File: src/rtl/vend_pkg.sv
// Shared coin encodings, coin values and FSM state encoding for the coin vendor.
package vend_pkg;

  typedef enum logic [1:0] {
    CoinNone    = 2'b00,
    CoinNickel  = 2'b01,
    CoinQuarter = 2'b10,
    CoinDime    = 2'b11
  } coin_e;

  localparam logic [2:0] NickelVal  = 3'd1;
  localparam logic [2:0] DimeVal    = 3'd2;
  localparam logic [2:0] QuarterVal = 3'd5;

  typedef enum logic [1:0] {
    StIdle   = 2'b00,
    StAccum  = 2'b01,
    StVend   = 2'b10,
    StChange = 2'b11
  } state_e;

  // Value of a coin in nickels.
  function automatic logic [2:0] coin_value(input coin_e c);
    logic [2:0] v;
    unique case (c)
      CoinNickel:  v = NickelVal;
      CoinDime:    v = DimeVal;
      CoinQuarter: v = QuarterVal;
      default:     v = 3'd0;
    endcase
    return v;
  endfunction

endpackage

File: src/rtl/coin_vend_fsm_if.sv
// Coin-in / vend-out bundle between the coin front end and the vending controller.
interface coin_vend_fsm_if #(
  parameter int unsigned CREDIT_W = 5
);
  logic [1:0]          coin;
  logic                cancel;
  logic                dispense;
  logic                change_n;
  logic [CREDIT_W-1:0] credit;
  logic                busy;

  modport master (
    output coin, cancel,
    input  dispense, change_n, credit, busy
  );

  modport slave (
    input  coin, cancel,
    output dispense, change_n, credit, busy
  );
endinterface

File: src/rtl/vend_change_ctr.sv
// Down-counter holding the number of nickels still to be returned.
module vend_change_ctr #(
  parameter int unsigned W = 6
) (
  input  logic         clock,
  input  logic         clear,
  input  logic         load,
  input  logic [W-1:0] load_val,
  input  logic         dec,
  output logic         zero,
  output logic         last
);
  logic [W-1:0] count_q;

  // Load has priority over decrement; never decrement below zero.
  always_ff @(posedge clock or posedge clear) begin
    if (clear) begin
      count_q <= '0;
    end else if (load) begin
      count_q <= load_val;
    end else if (dec && !zero) begin
      count_q <= count_q - W'(1);
    end
  end

  assign zero = (count_q == '0);
  assign last = (count_q == W'(1));
endmodule

File: src/rtl/coin_vend_fsm.sv
// Coin-operated vending controller: accumulates credit, vends, returns change in nickels.
module coin_vend_fsm
  import vend_pkg::*;
#(
  parameter int unsigned PRICE_N  = 3,
  parameter int unsigned CREDIT_W = 5
) (
  input  logic           clock,
  input  logic           clear,
  coin_vend_fsm_if.slave bus
);
  localparam int unsigned SumW = CREDIT_W + 1;

  state_e              state_q, state_d;
  logic [CREDIT_W-1:0] credit_q, credit_d;
  logic                dispense_q, dispense_d;
  logic                change_n_q, change_n_d;
  logic                busy_q, busy_d;

  logic [SumW-1:0] sum;
  logic            ctr_load, ctr_dec, ctr_zero, ctr_last;
  logic [SumW-1:0] ctr_load_val;

  // Widened so a quarter on top of near-price credit cannot wrap.
  assign sum = {1'b0, credit_q} + SumW'(coin_value(coin_e'(bus.coin)));

  vend_change_ctr #(
    .W(SumW)
  ) u_change_ctr (
    .clock    (clock),
    .clear    (clear),
    .load     (ctr_load),
    .load_val (ctr_load_val),
    .dec      (ctr_dec),
    .zero     (ctr_zero),
    .last     (ctr_last)
  );

  // State, credit and all outputs are registered together.
  always_ff @(posedge clock or posedge clear) begin
    if (clear) begin
      state_q    <= StIdle;
      credit_q   <= '0;
      dispense_q <= 1'b0;
      change_n_q <= 1'b0;
      busy_q     <= 1'b0;
    end else begin
      state_q    <= state_d;
      credit_q   <= credit_d;
      dispense_q <= dispense_d;
      change_n_q <= change_n_d;
      busy_q     <= busy_d;
    end
  end

  // Next-state, credit update and change-counter control.
  always_comb begin
    state_d      = state_q;
    credit_d     = credit_q;
    ctr_load     = 1'b0;
    ctr_load_val = sum;
    ctr_dec      = 1'b0;
    unique case (state_q)
      StIdle, StAccum: begin
        // Cancel beats vending; a zero sum means idle with no coin, where cancel is moot.
        if (bus.cancel && (sum != '0)) begin
          state_d      = StChange;
          credit_d     = '0;
          ctr_load     = 1'b1;
          ctr_load_val = sum;
        end else if (sum >= SumW'(PRICE_N)) begin
          state_d      = StVend;
          credit_d     = '0;
          ctr_load     = 1'b1;
          ctr_load_val = sum - SumW'(PRICE_N);
        end else if (sum != '0) begin
          state_d  = StAccum;
          credit_d = sum[CREDIT_W-1:0];
        end
      end
      StVend: begin
        state_d = ctr_zero ? StIdle : StChange;
      end
      StChange: begin
        ctr_dec = 1'b1;
        if (ctr_last) begin
          state_d = StIdle;
        end
      end
      default: state_d = StIdle;
    endcase
  end

  // Output decode from the next state so each output lands in a register.
  always_comb begin
    dispense_d = (state_d == StVend);
    change_n_d = (state_d == StChange);
    busy_d     = (state_d == StVend) || (state_d == StChange);
  end

  assign bus.dispense = dispense_q;
  assign bus.change_n = change_n_q;
  assign bus.credit   = credit_q;
  assign bus.busy     = busy_q;
endmodule

File: src/flat_wrapper.sv
// flat-port wrapper written by rule: the top's interface ports become plain ports
module coin_vend_fsm_flat import vend_pkg::*;
#(
  parameter int unsigned PRICE_N  = 3,
  parameter int unsigned CREDIT_W = 5
)
  (clock, clear, bus_coin, bus_cancel, bus_dispense, bus_change_n, bus_credit, bus_busy);
  coin_vend_fsm_if #(.CREDIT_W(CREDIT_W)) bus_i ();
  input  logic clock;
  input  logic clear;
  input wire logic [$bits(bus_i.coin)-1:0] bus_coin;
  input wire logic [$bits(bus_i.cancel)-1:0] bus_cancel;
  output wire logic [$bits(bus_i.dispense)-1:0] bus_dispense;
  output wire logic [$bits(bus_i.change_n)-1:0] bus_change_n;
  output wire logic [$bits(bus_i.credit)-1:0] bus_credit;
  output wire logic [$bits(bus_i.busy)-1:0] bus_busy;
  assign bus_i.coin = bus_coin;
  assign bus_i.cancel = bus_cancel;
  assign bus_dispense = bus_i.dispense;
  assign bus_change_n = bus_i.change_n;
  assign bus_credit = bus_i.credit;
  assign bus_busy = bus_i.busy;
  coin_vend_fsm #(.PRICE_N(PRICE_N), .CREDIT_W(CREDIT_W)) u_core (.clock(clock), .clear(clear), .bus(bus_i));
endmodule
File: config.mk
export PLATFORM = asap7
export DESIGN_NAME = coin_vend_fsm_flat
export DESIGN_NICKNAME = d
export VERILOG_FILES = /design/src/rtl/vend_pkg.sv /design/src/rtl/coin_vend_fsm_if.sv /design/src/rtl/vend_change_ctr.sv /design/src/rtl/coin_vend_fsm.sv /design/src/flat_wrapper.sv
export SDC_FILE = /design/constraint.sdc
export NUM_CORES = 1
export LEC_CHECK = 0
export BUFFER_PORTS_ARGS = -buffer_cell BUFx4_ASAP7_75t_R
export CAP_MARGIN = 20
export CORE_UTILIZATION = 56
export CORNER = TC
export DETAILED_ROUTE_END_ITERATION = 8
export PLACE_DENSITY = 0.83
export SYNTH_ARGS = -nofsm -noshare
export SYNTH_HDL_FRONTEND = slang
export SYNTH_SLANG_ARGS = --single-unit
File: constraint.sdc
# times in ps, capacitances in fF
create_clock -name clock -period 500 [get_ports clock]
set_clock_uncertainty 15 [all_clocks]
set_input_delay 100 -clock clock [delete_from_list [all_inputs] [get_ports clock]]
set_output_delay 100 -clock clock [all_outputs]
set_load 3 [all_outputs]
==> flow_summary.yaml <==
worst_setup_path:
  cp-end-kind: "register"
  rrSetupSlack_ps: 114
  setup.worst_path.start_class: "primary input"
  worstReg2RegEnd: "u_core.u_change_ctr.count_q[2]"
  r2r_start: "u_core.bus.credit[0]"
  critPathArrivalTime_ps: 443
  worstRegToRegCells: 7
  startpoint: "bus_coin[1]"
  criticalPathCategory: "primary input to register"
  crit_path_max_fanout: 6
  critPathRequiredTime_ps: 522
grt:
  grt_pass1_vias: 918
  overflow: 0
  grt_use_total: 0.0667
  grt_pass1_wl_um: 404
  grt_start_max_net_pins: 13
clocking:
  cts_made_buffers: 3
  cts_tree: "built"
  clock_sinks: 12
  path_clk_slew_ps: 24
  htreeDepth: 1
  cts_resized: 0
  root_buffer: "BUFx2"
  cts_hold_buf: 0
  clock_path_buffers: 2
  postCtsSetupBuffers: 0
  clk_latency_ps: 42
synthesis:
  synth_comb_area_leader: "simple AND/OR/NAND/NOR gates"
  syn_inst: 108
  synthAdderAreaFrac: 0.0152
  yosys_warnings: 1
  synth-xor-area-share: 0.0499
  syn_area_per_cell_um2: 0.124
  ys_types: 30
  yosys_register_bits: 12
  syn_area_um2: 13.4
  synth_compound_area_frac: 0.243
  yosysSeqAreaShare: 0.338
  synth-simple-area-share: 0.257
detailed_routing:
  wl_per_cell_um: 1.44
  first_pass_iters: 3
  drtIter0Drc: 16
  vias_per_cell: 5.99
  drc_errors: 0
  ant_nets: 0
  drt-total-wl_um: 234
  num_vias: 977
min_path:
  hold_start: "u_core.u_change_ctr.count_q[5]"
  whs_path_depth: 1
  hold_end: "u_core.u_change_ctr.count_q[5]"
  hold_class: "register to register"
floorplan:
  dieArea_um2: 47.6
  die_h_um: 6.90
  io-pin-count: 13
  dieWidth_um: 6.90
  rows: 17
  start_util: 0.603
  core-area_um2: 22.3
flow_run:
  maxCapViolations: 0
placed_design:
  dp_hpwl_um: 190
  place_congestion: 0.494
  port_buffers: 9
final_layout:
  final_cell_mix: "INVx1 (16), DFFASRHQNx1 (12), TIEHIx1 (12)"
  multi_input_area_um2: 7.60
  nets: 136
  diodes: 0
  drive_above_1_share: 0.248
  fill_cells: 124
  area_growth_pct: 18.2
  mostFrequentLayoutCell: "INVx1"
  seq_area_um2: 4.55
timing:
  period_minus_slack_ps: 422
  fmax_mhz: 2370
  final-hold-violation-count: 0
  slew_headroom: 0.692
  rsz0062_at_grt: "false"
  tightest_slew_ps: 98.6
  setup_viol: 0
  setup-tns-final_ps: 0
  report.final.slew_viol_count: 0
  fin_crit_sh: 0.843
  hold_ws_ps: 49.3
power:
  powerDensity_nw_per_um2: 13000
  irDropWorstVdd_mv: 4.59
  p_leak_nw: 10.5
run_status:
  status: "finished clean"
[registers in the layout (all words and copies together), names as in the netlist]
signal and flops:
u_core.bus.credit 2, u_core.bus.change_n 1, u_core.u_change_ctr.count_q 6, u_core.bus.dispense 1
u_core.state_q 2
[Yosys cell counts]
library cell  number  area, um2
AND2x2             5      0.437
AND3x1             9      0.787
AND4x1             2      0.204
AO21x1            10      0.875
AO21x2             1      0.102
AO221x1            1      0.146
AO22x1             1      0.131
AO32x1             3      0.350
AOI211x1           2      0.350
AOI21x1            2      0.233
BUFx2              5      0.365
BUFx6f             1      0.146
DFFASRHQNx1       12       4.55
FAx1               1      0.204
INVx1             16      0.700
NAND2x1            6      0.525
NAND3x1            1      0.160
NOR2x1             7      0.612
NOR3x1             1      0.160
OA211x2            1      0.117
OA21x2             6      0.612
OAI21x1            3      0.350
OR2x2              3      0.262
OR3x1              1     0.0875
OR4x1              1      0.102
OR5x1              1      0.117
TIEHIx1            1     0.0437
TIELOx1            1     0.0437
XNOR2x1            2      0.350
XNOR2x2            2      0.321
[where the power goes]
group | leakage (nW) | total, mW | internal (mW) | switching, mW
logic | 8.09 | 0.129 | 0.0626 | 0.0664
registers | 1.97 | 0.0541 | 0.0409 | 0.0132
clock network | 0.443 | 0.0228 | 0.0128 | 0.0101
[metrics by stage]
stage,utilization,std cells,power [mW],instance area (um2),setup WS (ps)
floorplan,-,121,0.163,14.0,43.8
global placement,0.695,159,0.182,15.5,38.5
detailed placement,0.695,159,0.183,15.5,32.9
CTS,0.712,163,0.206,15.9,77.9
global route,0.712,163,0.214,15.9,67.4
finish,0.712,163,0.206,15.9,78.5
[routing by layer]
metal / global-route usage / routed length (um)
M2: 0.138 / 86
M3: 0.132 / 117
M4: 0.0232 / 19
M5: 0.0342 / 10
M6: 0 / 0
M7: 0 / 0
[worst max-delay path by stage]
stage,endpoint,slack (ps),cells after the start
finish,u_core.u_change_ctr.count_q[2],78,9
global route,u_core.u_change_ctr.count_q[2],67,9
CTS,u_core.u_change_ctr.count_q[2],78,9
detailed placement,u_core.u_change_ctr.count_q[2],33,9
global placement,u_core.u_change_ctr.count_q[2],38,9
floorplan,u_core.u_change_ctr.count_q[2],44,10
[layout make-up]
class,count,share of cell area
Timing Repair Buffer,10,0.0633
Clock buffer,4,0.0248
Tie cell,15,0.0413
Inverter,16,0.0440
Multi-Input combinational cell,72,0.478
Tap cell,34,0.0624
Sequential cell,12,0.286
[critical path, cell delays in order]
cell and delay (ps):
BUFx4 28, XNOR2x1 34, OR2x2 33, FAx1 71, AND2x2 35, OA21x2 26
AO21x2 34, OR5x1 45, OA211x2 36
[cell families (layout without fill, tap and decap cells)]
| group | Yosys count | after routing |
|---|---|---|
| AOI/OAI and AO/OA | 30 | 30 |
| xor gates and xnor gates | 4 | 4 |
| adders and majority gates | 1 | 1 |
| buffers and inverters | 22 | 30 |
| DFF | 12 | 12 |
| other | 2 | 15 |
| and+or+nand+nor | 37 | 37 |
Note: power is estimated with default switching activity, not from simulation.
